## src/rtl/reception.sv

```systemverilog
// UART 8N1 receiver that reassembles BUFFER_SIZE/8 consecutive bytes (low byte first) into one word.
// Optional feature macro: RECEIVER_TIMEOUT_EN (drops a stale partial word after 20 bit times idle).
module reception #(
    parameter int BUFFER_SIZE = 16,
    parameter int CLOCK       = 65000000,
    parameter int BAUD        = 9600
) (
    input  logic                   clk_in,
    input  logic                   rst_in,
    input  logic                   rx_in,
    output logic [BUFFER_SIZE-1:0] data_out,
    output logic                   valid_out,
    output logic                   frame_error_out
);

    localparam int DIVISOR = CLOCK / BAUD;
    localparam int HALF    = DIVISOR / 2;
    localparam int BYTES   = BUFFER_SIZE / 8;
    localparam int BC_W    = (DIVISOR > 1) ? $clog2(DIVISOR) : 1;
    localparam int PTR_W   = $clog2(BYTES) + 1;

    localparam logic [BC_W-1:0]  HALF_END = BC_W'(HALF - 1);
    localparam logic [BC_W-1:0]  DIV_END  = BC_W'(DIVISOR - 1);
    localparam logic [PTR_W-1:0] PTR_LAST = PTR_W'(BYTES - 1);

    typedef enum logic [1:0] {
        IDLE,
        START,
        DATA,
        STOP
    } state_t;

    state_t                 state, state_d;
    logic                   rx_meta, rx_s, rx_q;
    logic                   start_edge;
    logic [BC_W-1:0]        baud_count, baud_d;
    logic [2:0]             bit_count, bit_d;
    logic [PTR_W-1:0]       byte_ptr, ptr_d;
    logic [7:0]             shift, shift_d;
    logic [BUFFER_SIZE-1:0] word, word_d;
    logic [BUFFER_SIZE-1:0] data_d;
    logic                   valid_d, ferr_d;

`ifdef RECEIVER_TIMEOUT_EN
    localparam int TMO_CYCLES = 20 * DIVISOR;
    localparam int TMO_W      = $clog2(TMO_CYCLES + 1);
    localparam logic [TMO_W-1:0] TMO_END = TMO_W'(TMO_CYCLES - 1);

    logic [TMO_W-1:0] idle_cnt, idle_cnt_d;
`endif

    assign start_edge = rx_q & ~rx_s;

    // Synchroniser and edge-detect register; idle-high reset avoids a false start edge
    always_ff @(posedge clk_in) begin
        if (rst_in) begin
            rx_meta <= 1'b1;
            rx_s    <= 1'b1;
            rx_q    <= 1'b1;
        end else begin
            rx_meta <= rx_in;
            rx_s    <= rx_meta;
            rx_q    <= rx_s;
        end
    end

    always_ff @(posedge clk_in) begin
        if (rst_in) begin
            state           <= IDLE;
            baud_count      <= '0;
            bit_count       <= '0;
            byte_ptr        <= '0;
            data_out        <= '0;
            valid_out       <= 1'b0;
            frame_error_out <= 1'b0;
        end else begin
            state           <= state_d;
            baud_count      <= baud_d;
            bit_count       <= bit_d;
            byte_ptr        <= ptr_d;
            data_out        <= data_d;
            valid_out       <= valid_d;
            frame_error_out <= ferr_d;
        end
    end

`ifdef RECEIVER_TIMEOUT_EN
    always_ff @(posedge clk_in) begin
        if (rst_in) begin
            idle_cnt <= '0;
        end else begin
            idle_cnt <= idle_cnt_d;
        end
    end
`endif

    // Assembly registers carry no control meaning, so they are left out of reset
    always_ff @(posedge clk_in) begin
        shift <= shift_d;
        word  <= word_d;
    end

    always_comb begin
        state_d = state;
        baud_d  = baud_count;
        bit_d   = bit_count;
        ptr_d   = byte_ptr;
        shift_d = shift;
        word_d  = word;
        data_d  = data_out;
        valid_d = 1'b0;
        ferr_d  = 1'b0;

        case (state)
            IDLE: begin
                if (start_edge) begin
                    state_d = START;
                    baud_d  = '0;
                end
            end

            START: begin
                if (baud_count == HALF_END) begin
                    if (!rx_s) begin
                        state_d = DATA;
                        baud_d  = '0;
                        bit_d   = '0;
                    end else begin
                        state_d = IDLE;
                    end
                end else begin
                    baud_d = baud_count + 1'b1;
                end
            end

            DATA: begin
                if (baud_count == DIV_END) begin
                    baud_d             = '0;
                    shift_d[bit_count] = rx_s;
                    bit_d              = bit_count + 3'd1;
                    if (bit_count == 3'd7) begin
                        state_d = STOP;
                    end
                end else begin
                    baud_d = baud_count + 1'b1;
                end
            end

            STOP: begin
                if (baud_count == DIV_END) begin
                    baud_d  = '0;
                    state_d = IDLE;
                    if (rx_s) begin
                        for (int k = 0; k < BYTES; k++) begin
                            if (byte_ptr == PTR_W'(k)) begin
                                word_d[8*k +: 8] = shift;
                            end
                        end
                        if (byte_ptr == PTR_LAST) begin
                            data_d  = word_d;
                            valid_d = 1'b1;
                            ptr_d   = '0;
                        end else begin
                            ptr_d = byte_ptr + 1'b1;
                        end
                    end else begin
                        ferr_d = 1'b1;
                        ptr_d  = '0;
                    end
                end else begin
                    baud_d = baud_count + 1'b1;
                end
            end

            default: begin
                state_d = IDLE;
            end
        endcase

`ifdef RECEIVER_TIMEOUT_EN
        idle_cnt_d = idle_cnt;
        if (state == IDLE && start_edge) begin
            idle_cnt_d = '0;
        end else if (state == IDLE && byte_ptr != '0) begin
            if (idle_cnt == TMO_END) begin
                idle_cnt_d = '0;
                ptr_d      = '0;
            end else begin
                idle_cnt_d = idle_cnt + 1'b1;
            end
        end else if (byte_ptr == '0) begin
            idle_cnt_d = '0;
        end
`endif
    end

endmodule

```

## config.mk

```make
export PLATFORM = asap7
export DESIGN_NAME = reception
export DESIGN_NICKNAME = d
export VERILOG_FILES = /design/src/rtl/reception.sv
export SDC_FILE = /design/constraint.sdc
export NUM_CORES = 1
export LEC_CHECK = 0
export BUFFER_PORTS_ARGS = -buffer_cell BUFx2_ASAP7_75t_R
export CAP_MARGIN = 15
export CORE_ASPECT_RATIO = 0.9
export CORE_MARGIN = 0.5
export CORE_UTILIZATION = 48
export CORNER = BC
export CTS_CLUSTER_SIZE = 40
export DETAILED_ROUTE_END_ITERATION = 7
export GPL_TIMING_DRIVEN = 0
export HOLD_SLACK_MARGIN = 3.0
export PLACE_DENSITY = 0.68
export SYNTH_ARGS = -nofsm -noshare
export SYNTH_HDL_FRONTEND = slang
export SYNTH_SLANG_ARGS = --single-unit
```

## constraint.sdc

```tcl
# times in ps, capacitances in fF
create_clock -name clk_in -period 255 [get_ports clk_in]
set_input_delay 51 -clock clk_in [delete_from_list [all_inputs] [get_ports clk_in]]
set_output_delay 51 -clock clk_in [all_outputs]
set_load 1 [all_outputs]
```

# == After elaboration in Yosys (flattened, before gate mapping) ==
# Cells that the tools add are included.
# word_totals
regBits,65
output_inout_bits,18
word_cells,74
# classes
n_addsub,3
order_cmp,2
n_eq_ne,14
n_mux,25
n_bitwise,4
reduce_logical,14
# ops
cell,n
2-to-1 mux 13 bit,4
one-hot mux 13 bit (3 select lines),1
2-to-1 mux 2 bit,8
2-to-1 mux 8 bit,2
adder 13 x 1 -> 13 bit (second input constant),1
== test 13 x 12 -> 1 bit (second input constant),1
== test 13 bit (second input constant),1
inequality test 2 bit (second input constant),6
2-to-1 mux 3 bit,3
bitwise mux 8 bit,1
one-hot mux 2 bit (4 select lines),1
AND reduction 4 bit,2
one-hot mux 3 bit (2 select lines),1
AND reduction 2 bit,3
AND reduction 5 bit,1
== test 2 x 1 -> 1 bit (second input constant),2
== test 2 bit (second input constant),2
logical NOT 2 bit,2
less-than comparator 3 x 4 -> 1 bit (second input constant),1
OR reduction 4 bit,1
adder 3 x 1 -> 3 bit (second input constant),1
demux 1 bit (select 3 bit),1
== test 3 bit (second input constant),1
>= comparator 3 x 1 -> 1 bit (second input constant),1
10 further kinds,14

# == Logic depth before layout (Yosys ltp) ==
# Gate-level depths: netlist (run 1).
# logic_depth
ltp_word,5
ltp_mapped,9
ltp_nobuf,6

# == Worst setup path after synthesis (run 1) ==
# OpenSTA, ideal clock, no wires.
# synth_timing
path_type,reg2reg
from,reg baud_count[1]
to,reg data_out[0]
setup_time_ps,10.1
arrival_time_ps,214.0
required_ps,244.9
setup_slack_ps,30.9
path_stages_with_launch,9
path_buffers,2
synth_period_minus_slack_ps,224.1
cell_sequence,DFFHQNx1 -> AND2x2 -> AND4x1 -> BUFx6f -> AND3x4 -> AND5x2 -> BUFx6f -> NAND2x1 -> OA211x2
# synth_via
elab_chain_len,2
# synth_rtl
item,line,rtl
start: declaration,36,"logic [BC_W-1:0] baud_count, baud_d;"
start signal: assignment,78,baud_count <= baud_d;
== test 13 bit,150,if (baud_count == DIV_END) begin
AND reduction 4 bit (no line),-,
end signal: assignment,81,data_out <= data_d;
end: declaration,11,"output logic [BUFFER_SIZE-1:0] data_out,"
# No other way between the ends.
# A chain may end at the register's enable or synchronous reset.

# == Worst setup path in the final report (run 1) ==
# layout_timing
from,reg baud_count[1]
to,reg data_out[4]
# The elaborated chain is that of the path after synthesis.

==> results of run 1 <==
[cells by family after synthesis]
kind of cell | count (synthesis) | synth area share, %
DFF | 57 | 41.9
xor gates and xnor gates | 4 | 1.62
and+or+nand+nor | 114 | 27.8
buffers and inverters | 57 | 8.49
AOI/OAI and AO/OA | 65 | 20.2
[metal layers]
layer,part of all wire (%),GRT usage (%),up-vias
M1,-,-,1060
M2,49,21.8,1404
M3,43,14.1,96
M4,6.1,3.32,18
M5,1.6,1.80,0
M6,0,0,0
M7,0,0,-
[synthesized netlist by cell type, types with 6 or more instances]
| master | count |
|---|---|
| DFFHQNx1 | 57 |
| INVx1 | 39 |
| AND2x2 | 29 |
| AOI21x1 | 19 |
| AND3x1 | 18 |
| NAND2x1 | 18 |
| NOR2x1 | 16 |
| OA21x2 | 14 |
| OA211x2 | 11 |
| BUFx2 | 10 |
| AOI211x1 | 9 |
| AND4x1 | 8 |
| AO21x1 | 6 |
[final cells by class]
class	count	share of cell area (%)
Sequential cell	57	37.2
Tap cell	62	4.04
Clock inverter	2	0.391
Buffer	18	3.72
Multi-Input combinational cell	183	44.0
Timing Repair Buffer	19	3.10
Clock buffer	14	3.72
Inverter	39	3.82
[cell usage in the layout, fill, tap and decap left out]
master / instances
NOR2x1: 16
AND5x2: 1
OR4x1: 4
AND2x2: 29
OR5x1: 2
OR2x2: 3
DFFHQNx1: 57
AO31x2: 2
OR3x1: 4
OA211x2: 11
OA21x2: 14
INVx1: 39
AO21x1: 6
AND3x4: 1
BUFx12: 4
AO221x1: 2
NAND2x1: 18
BUFx6f: 4
XOR2x2: 1
OAI21x1: 2
INVx5: 1
NOR2x2: 1
XNOR2x2: 3
AOI211x1: 9
AOI21x1: 19
AND3x1: 18
INVx3: 1
NAND3x1: 4
AND4x2: 3
BUFx2: 39
AND4x1: 8
AND5x1: 2
BUFx3: 4
[metrics by stage]
stage / instances / cell area (um^2) / utilization, % / setup WS, ps
floorplan: 297 / 39.7 / - / 30.9
global placement: 378 / 42.9 / 53.9 / 17.8
detailed placement: 378 / 42.9 / 53.9 / 17.1
CTS: 394 / 44.7 / 56.2 / 20.9
global route: 394 / 44.7 / 56.2 / 11.7
finish: 394 / 44.7 / 56.2 / 19.9
[worst min path at each step]
stage / endpoint / slack [ps] / cells past startpoint
2_1_floorplan: rx_s / 30 / 1
3_3_place_gp: rx_s / 31 / 1
3_5_place_dp: rx_s / 31 / 1
4_1_cts: rx_meta / 17 / 2
5_1_grt: rx_meta / 16 / 2
6_report: rx_meta / 18 / 2
[state kept, by name, indices dropped and copies added, names as in the netlist, 2 cells and up]
name	count
shift	8
byte_ptr	2
bit_count	3
state	2
data_out	16
baud_count	13
word	8
[power groups by stage]
stage	Combinational [mW]	Sequential [mW]	Clock, mW
after detailed placement	0.0229	0.351	0
after global routing	0.0240	0.337	0.308
after global placement	0.0227	0.351	0
final	0.0228	0.337	0.294
after CTS	0.0229	0.337	0.298
after floorplan	0.0200	0.351	0
[worst max-delay path, cell delays in order (launching register included)]
cell and delay [ps]:
DFFHQNx1 54, AND2x2 20, AND4x1 25, BUFx6f 16
AND3x4 24, AND5x2 40, BUFx6f 21, NAND2x1 7
OA211x2 25
==> flow_metrics.tcl, run 1 <==
set metrics [dict create \
    fin_skew_ps 3.30 \
    grt_pass1_vias 2231 \
    track_usage_pct 8.33 \
    route.layer.m2.wl_um 303 \
    cts_setup_buffers 0 \
    worstPathArrival_ps 280 \
    seq_area_um2 16.6 \
    syn-cell-area_um2 39.7 \
    hold_violations 0 \
    die_area_um2 102 \
    synth_nets 300 \
    cts_made_buffers 9 \
    dp.final_hpwl_um 446 \
    crit_type "reg2reg" \
    rows 31 \
    max_freq_ghz 4.25 \
    rr_startpoint "baud_count[1]" \
    required_ps 300 \
    power.leakage_nw 29.0 \
    reg2reg_depth 8 \
    layout.nets 330 \
    synth.avg_cell_area_um2 0.134 \
    wl_per_cell_um 1.58 \
    synth_warnings 1 \
    rsz0062_at_grt "false" \
    ir_drop_v 0.00417 \
    p_sw_share_pct 22.4 \
    die_h_um 9.62 \
    m4_length_um 38 \
    fin_crit_ps 235 \
    yosys.area.top_type "DFFHQNx1" \
    portBuffers 19 \
    crit_path_start_kind "register" \
    endpoint "data_out[4]" \
    start_util_pct 49.9 \
    antenna-diode-count 0 \
    startpoint "baud_count[1]" \
    clock_power_share_pct 44.9 \
    r2r_end "data_out[4]" \
    clk_pin_slew_ps 22 \
    drt-initial-drc-count 89 \
    cts_resized 0 \
    multi_input_area_um2 19.7 \
    power_density_nw_per_um2 14600 \
    max-cap-violations 0 \
    hp-class "in2reg" \
    status "finished clean" \
    synth_cell_type_count 30 \
    power_uw 654 \
    worst_pin_slew_ps 47.7 \
    ff2ff_setup_slack_ps 20 \
    clk_root_buffer_cell "BUFx2" \
    ctsHoldBuffers 0 \
    synthCells 297 \
    grt_start_max_net_pins 11 \
    grt_pass1_wl_um 1040 \
    p_sw_uw 147 \
    tns_ps 0 \
    die_x_um 10.6 \
    pin_count 21 \
    synth_seq_cells 57 \
    async_reset_ff_share_pct 0 \
    clk_latency_ps 45 \
    slew_violations 0 \
    n_fill_cell 411 \
    vias 2578 \
    firstDrtPassIters 2 \
    finalSetupViolCount 0 \
    combPwrFrac_pct 3.5 \
    intPower_uw 507 \
    maxSlewHeadroom_pct 85.1 \
    synthTopCellsByArea "DFFHQNx1 (42%), AND2x2 (6.4%), AOI21x1 (5.6%)" \
    synth_top_area_share_pct 41.9 \
    h-tree-depth 3 \
    syn_to_final_growth_pct 12.7 \
    grt.overflow.total 0 \
    holdWs_ps 18.5 \
    pwr-share-seq_pct 51.6 \
    synth-main-ff-cell "DFFHQNx1" \
    cts.sinks 57 \
    worst-path-max-fanout 10 \
    seq_area_frac_synth_pct 41.9 \
    core-area_um2 79.5 \
    cts.path.max_buffers 2 \
    worst_setup_path_end_kind "register" \
    min_from "rx_in" \
    timing.final.crit_share_pct 92.2 \
    drt_wl_total_um 621 \
    drive_gt1_share_pct 36.7 \
    wl_m3_um 268 \
    via_per_inst 6.54 \
    cts_tree "done" \
    detail-route-antenna-nets 0 \
    globalplace.congestion 0.534 \
    drcViolationCount 0 \
]
Power figures use the tool's default switching activity.
==> run 2: changes to the inputs <==
--- a/config.mk
+++ b/config.mk
@@ -15,7 +15,8 @@
 export DETAILED_ROUTE_END_ITERATION = 7
 export GPL_TIMING_DRIVEN = 0
 export HOLD_SLACK_MARGIN = 3.0
-export PLACE_DENSITY = 0.68
+export PLACE_DENSITY = 0.69
+export REMOVE_ABC_BUFFERS = 1
 export SYNTH_ARGS = -nofsm -noshare
 export SYNTH_HDL_FRONTEND = slang
 export SYNTH_SLANG_ARGS = --single-unit
==> constraint.sdc (replaced) <==
# times in ps, capacitances in fF
create_clock -name clk_in -period 255 [get_ports clk_in]
set_input_delay 51 -clock clk_in [delete_from_list [all_inputs] [get_ports clk_in]]
set_output_delay 51 -clock clk_in [all_outputs]
set_load 10 [all_outputs]
==> run 2 against run 1 <==
  * Sequential cell count is the same
  * Sequential share of layout area up 1.0 points
  * Count of clock-buffer cells in the layout down 1
  * Highest routed layer unchanged
  * Worst hold slack worse by 1.3 ps
  * Critical path type unchanged
  * Critical path depth shrank 2
  * Global-route usage is 0.46 points lower
  * Via count decreased by 3.6%
  * Wire length decreased by 2.3%
  * Final area fell by 2.5%
  * Power rose by 6.5%
  * Combinational power fell by 19%
==> flow_metrics.tcl, run 2 (synthesis results as in run 1) <==
set metrics [dict create \
    route.layer.m2.wl_um 269 \
    max-cap-violations 0 \
    hold_violations 0 \
    power.leakage_nw 27.2 \
    drcViolationCount 0 \
    clk_pin_slew_ps 24 \
    fin_crit_ps 249 \
    pin_count 21 \
    fin_cells 378 \
    grtUsagem2_pct 18.1 \
    clk_root_buffer_cell "BUFx2" \
    portBuffers 20 \
    mostFrequentLayoutCells "DFFHQNx1 (56), INVx1 (39), AND2x2 (29), BUFx2 (29), AOI21x1 (19)" \
    worst_pin_slew_ps 89.9 \
    power_density_nw_per_um2 16000 \
    globalplace.congestion 0.518 \
    crit_path_start_kind "register" \
    syn_to_final_growth_pct 9.81 \
    grt_pass1_wl_um 996 \
    multi_input_area_um2 19.8 \
    reg2reg_depth 6 \
    n_fill_cell 423 \
    layout.nets 314 \
    dp.final_hpwl_um 410 \
    r2r_end "baud_count[9]" \
    crit_type "reg2reg" \
    slew_violations 0 \
    cts_setup_buffers 0 \
    grt_pass1_vias 2274 \
    m4_length_um 48 \
    die_h_um 9.62 \
    gr-usage-m4_pct 2.72 \
    wl_m3_um 277 \
    cts.sinks 57 \
    use_m3_pct 15.1 \
    endpoint "baud_count[9]" \
    detail-route-antenna-nets 0 \
    drt-initial-drc-count 35 \
    start_util_pct 49.9 \
    clk_latency_ps 46 \
    antenna-diode-count 0 \
    largest_reg_flops 16 \
    cts_tree "done" \
    ir_drop_v 0.00472 \
    cts.path.max_buffers 2 \
    timing.final.crit_share_pct 97.5 \
    max_freq_ghz 4.02 \
    final_util_pct 54.8 \
    hp-class "in2reg" \
    track_usage_pct 7.87 \
    status "finished clean" \
    die_x_um 10.6 \
    seq_area_um2 16.6 \
    worstPathArrival_ps 287 \
    ff2ff_setup_slack_ps 6 \
    core-area_um2 79.5 \
    worst-path-max-fanout 14 \
    required_ps 294 \
    rows 31 \
    via_per_inst 6.57 \
    cts_made_buffers 9 \
    holdWs_ps 17.1 \
    firstDrtPassIters 4 \
    dp_cells 361 \
    die_area_um2 102 \
    grt.overflow.total 0 \
    largest_register "data_out" \
    vias 2485 \
    rr_startpoint "rx_s" \
    grt_start_max_net_pins 26 \
    wl_per_cell_um 1.61 \
    h-tree-depth 3 \
    reg_top3 "data_out: 16 flops, baud_count: 13 flops" \
    worst_setup_path_end_kind "register" \
    fin_skew_ps 4.02 \
    drive_gt1_share_pct 33.5 \
    rsz0062_at_grt "false" \
    final_common_cell "DFFHQNx1" \
    maxSlewHeadroom_pct 71.9 \
    startpoint "rx_s" \
    drt_wl_total_um 607 \
    finalSetupViolCount 0 \
    grt_busiest_layer "M2" \
]
-- run 2: power breakdown --
part           internal (mW)  switching [mW]
registers              0.336         0.00311
logic                0.00707          0.0114
clock network          0.195           0.144
total                  0.538           0.158
-- run 2: layout make-up --
class	instances	area share (%)
multi-input combinational	184	45.4
sequential	57	38.2
inverter	39	3.92
clock buffer	13	4.32
clock inverter	3	0.636
timing repair buffer	20	3.35
tap	62	4.15
-- run 2: worst min path at each step --
stage / startpoint / to / slack (ps) / cells after the start
floorplan: rx_meta / rx_s / 30 / 1
global placement: rx_meta / rx_s / 31 / 1
detailed placement: rx_meta / rx_s / 31 / 1
CTS: rx_in / rx_meta / 17 / 2
global route: rx_in / rx_meta / 14 / 2
finish: rx_in / rx_meta / 17 / 2
-- run 2: metrics by stage --
stage | cell area [um^2] | worst slack (ps) | power [mW] | setup TNS (ps)
floorplan | 38.0 | 18.1 | 0.367 | 0
global placement | 41.3 | -3.05 | 0.371 | -3.05
detailed placement | 41.3 | -0.788 | 0.372 | -0.788
CTS | 43.4 | 2.42 | 0.699 | 0
global route | 43.6 | 1.66 | 0.712 | 0
finish | 43.6 | 6.44 | 0.696 | 0
-- run 2: layer usage --
metal,vias up,share of wire [%]
M5,0,2.0
M4,21,7.9
M6,0,0
M3,102,46
M2,1330,44
M1,1032,-
M7,-,0
-- run 2: worst max-delay path, cell delays in order, from the launching register on --
cell	delay (ps)
DFFHQNx2	63
INVx1	25
OA211x2	40
OR5x1	46
OR3x1	27
XNOR2x2	22
AND2x2	14
-- run 2: timing repair --
action | CTS | global route
hold endpoints to repair | 0 | 0
hold buffers | 0 | 0
resized for setup | 1 | 0
cloned | 0 | 1
endpoints found under the setup margin | 1 | 16
pin swaps | 0 | 1
==> run 3: changes to the inputs <==
--- a/config.mk
+++ b/config.mk
@@ -15,7 +15,7 @@
 export DETAILED_ROUTE_END_ITERATION = 7
 export GPL_TIMING_DRIVEN = 0
 export HOLD_SLACK_MARGIN = 3.0
-export PLACE_DENSITY = 0.69
+export PLACE_DENSITY = 0.66
 export REMOVE_ABC_BUFFERS = 1
 export SYNTH_ARGS = -nofsm -noshare
 export SYNTH_HDL_FRONTEND = slang
==> run 3 against run 2 <==
  * Sequential share of layout area is 0.41 points higher
  * Fmax is 0.30% lower
  * Die area stayed put
  * Core utilization is 0.59 points lower
  * Power is 7.4% lower
  * Combinational power hardly changed
  * Final area is 1.1% lower
  * Wire length is 4.0% lower
  * Critical path depth is 1 lower
  * Via count is 0.93% lower
  * Register-to-register slack hardly changed
  * Critical endpoint is now data_out[1]
  * Largest power group unchanged
==> flow_metrics.tcl, run 3 (synthesis results as in run 1) <==
set metrics [dict create \
    track_usage_pct 7.75 \
    final_common_cell "DFFHQNx1" \
    cts_made_buffers 9 \
    layout.nets 313 \
    slew_violations 0 \
    syn_to_final_growth_pct 8.64 \
    grt_start_max_net_pins 26 \
    finalSetupViolCount 0 \
    rsz0062_at_grt "false" \
    required_ps 293 \
    ff2ff_setup_slack_ps 6 \
    min_to "rx_meta" \
    start_util_pct 49.9 \
    cts.sinks 57 \
    power_density_nw_per_um2 15000 \
    die_h_um 9.62 \
    h-tree-depth 3 \
    crit_path_start_kind "register" \
    largest_register "data_out" \
    rr_startpoint "baud_count[1]" \
    max_freq_ghz 4.01 \
    min_path_cells 2 \
    rows 31 \
    ctsHoldBuffers 0 \
    grt_pass1_wl_um 976 \
    portBuffers 20 \
    worstPathArrival_ps 287 \
    clk_root_buffer_cell "BUFx2" \
    fin_skew_ps 3.64 \
    drcViolationCount 0 \
    status "finished clean" \
    grt_pass1_vias 2160 \
    fin_cells 377 \
    route.layer.m2.wl_um 271 \
    critPathBufInv 0 \
    ir_drop_v 0.00608 \
    final_util_pct 54.2 \
    r2r_end "data_out[1]" \
    worst_setup_path_end_kind "register" \
    worst-path-max-fanout 25 \
    antenna-diode-count 0 \
    cts_tree "done" \
    cts.path.max_buffers 2 \
    die_area_um2 102 \
    path_cells "AND2x2 -> AND4x1 -> AND3x4 -> AND5x2 -> OA211x2" \
    firstDrtPassIters 2 \
    die_x_um 10.6 \
    pin_count 21 \
    detail-route-antenna-nets 0 \
    max_stage_delay_ps 54 \
    fin_crit_ps 249 \
    cpLargestDelayFamily "simple AND/OR/NAND/NOR gates" \
    crit_type "reg2reg" \
    dp_cells 361 \
    timing.final.crit_share_pct 97.8 \
    core-area_um2 79.5 \
    drt-initial-drc-count 25 \
    clk_pin_slew_ps 24 \
    reg_top3 "data_out: 16 flops, baud_count: 13 flops" \
    via_per_inst 6.53 \
    slowest_stage "DFFHQNx1" \
    m4_length_um 41 \
    design_area_um2 43.1 \
    min_from "rx_in" \
    hp-class "in2reg" \
    reg2reg_depth 5 \
    clk_latency_ps 45 \
    power.leakage_nw 26.8 \
    maxSlewHeadroom_pct 71.6 \
    worst_pin_slew_ps 90.9 \
    max-cap-violations 0 \
    post_dp_cell_area_um2 41.3 \
    hold_violations 0 \
    drive_gt1_share_pct 33.7 \
    wl_m3_um 256 \
    globalplace.congestion 0.528 \
    cts_setup_buffers 0 \
    dp.final_hpwl_um 404 \
    holdWs_ps 18.1 \
    mostFrequentLayoutCells "DFFHQNx1 (56), INVx1 (39), AND2x2 (29), BUFx2 (29), AOI21x1 (19)" \
    largest_reg_flops 16 \
    grt.overflow.total 0 \
    vias 2462 \
    highest_layer "M5" \
    wl_per_cell_um 1.55 \
    drt_wl_total_um 583 \
]
-- run 3: changes by cell type in the layout (fill, tap and decap cells not counted) --
cell,delta
AND5x1,-1
BUFx24,-1
INVx3,+1
INVx5,-1
INVx6,+1
-- run 3: area by class of cell --
cell class / instances / area (um^2)
Clock buffer: 12 / 1.44
Inverter: 39 / 1.71
Multi-Input combinational cell: 183 / 19.7
Clock inverter: 4 / 0.365
Tap cell: 62 / 1.81
Timing Repair Buffer: 20 / 1.46
Fill cell: 436 / 36.5
Sequential cell: 57 / 16.6
-- run 3: timing repair --
item,4_1_cts,5_1_grt
pin swaps,0,1
endpoints found under the hold margin,0,0
gates resized for setup,1,0
gates cloned,0,0
setup endpoints to repair,1,15
-- run 3: how the worst max path moves through the flow --
stage               cells past startpoint           from  slack (ps)       endpoint
finish                                  5  baud_count[1]           6    data_out[1]
global route                            6  baud_count[4]           2   data_out[12]
CTS                                     5  baud_count[1]           4    data_out[5]
detailed placement                      6           rx_s          -2  baud_count[9]
global placement                        6           rx_s          -5  baud_count[9]
floorplan                               6  baud_count[4]          18    data_out[0]
-- run 3: report_power, final --
| part | total (mW) | internal, mW | switching, mW | leakage [nW] |
|---|---|---|---|---|
| Sequential | 0.339 | 0.336 | 0.00309 | 8.67 |
| Combinational | 0.0183 | 0.00707 | 0.0113 | 16.7 |
| Clock | 0.288 | 0.146 | 0.142 | 1.44 |
| Total | 0.645 | 0.489 | 0.156 | 26.8 |
-- run 3: per-stage QoR --
stage | setup slack [ps] | setup TNS (ps) | power [mW]
CTS | 3.90 | 0 | 0.650
floorplan | 18.1 | 0 | 0.367
detailed placement | -1.88 | -1.88 | 0.371
global route | 1.92 | 0 | 0.661
finish | 5.70 | 0 | 0.645
global placement | -5.40 | -5.40 | 0.372
-- run 3: per-layer routing --
metal / global-route usage [%] / vias to the layer above
M1: - / 1026
M6: 0 / 0
M7: 0 / -
M4: 2.48 / 20
M3: 14.0 / 102
M5: 2.53 / 0
M2: 19.0 / 1314
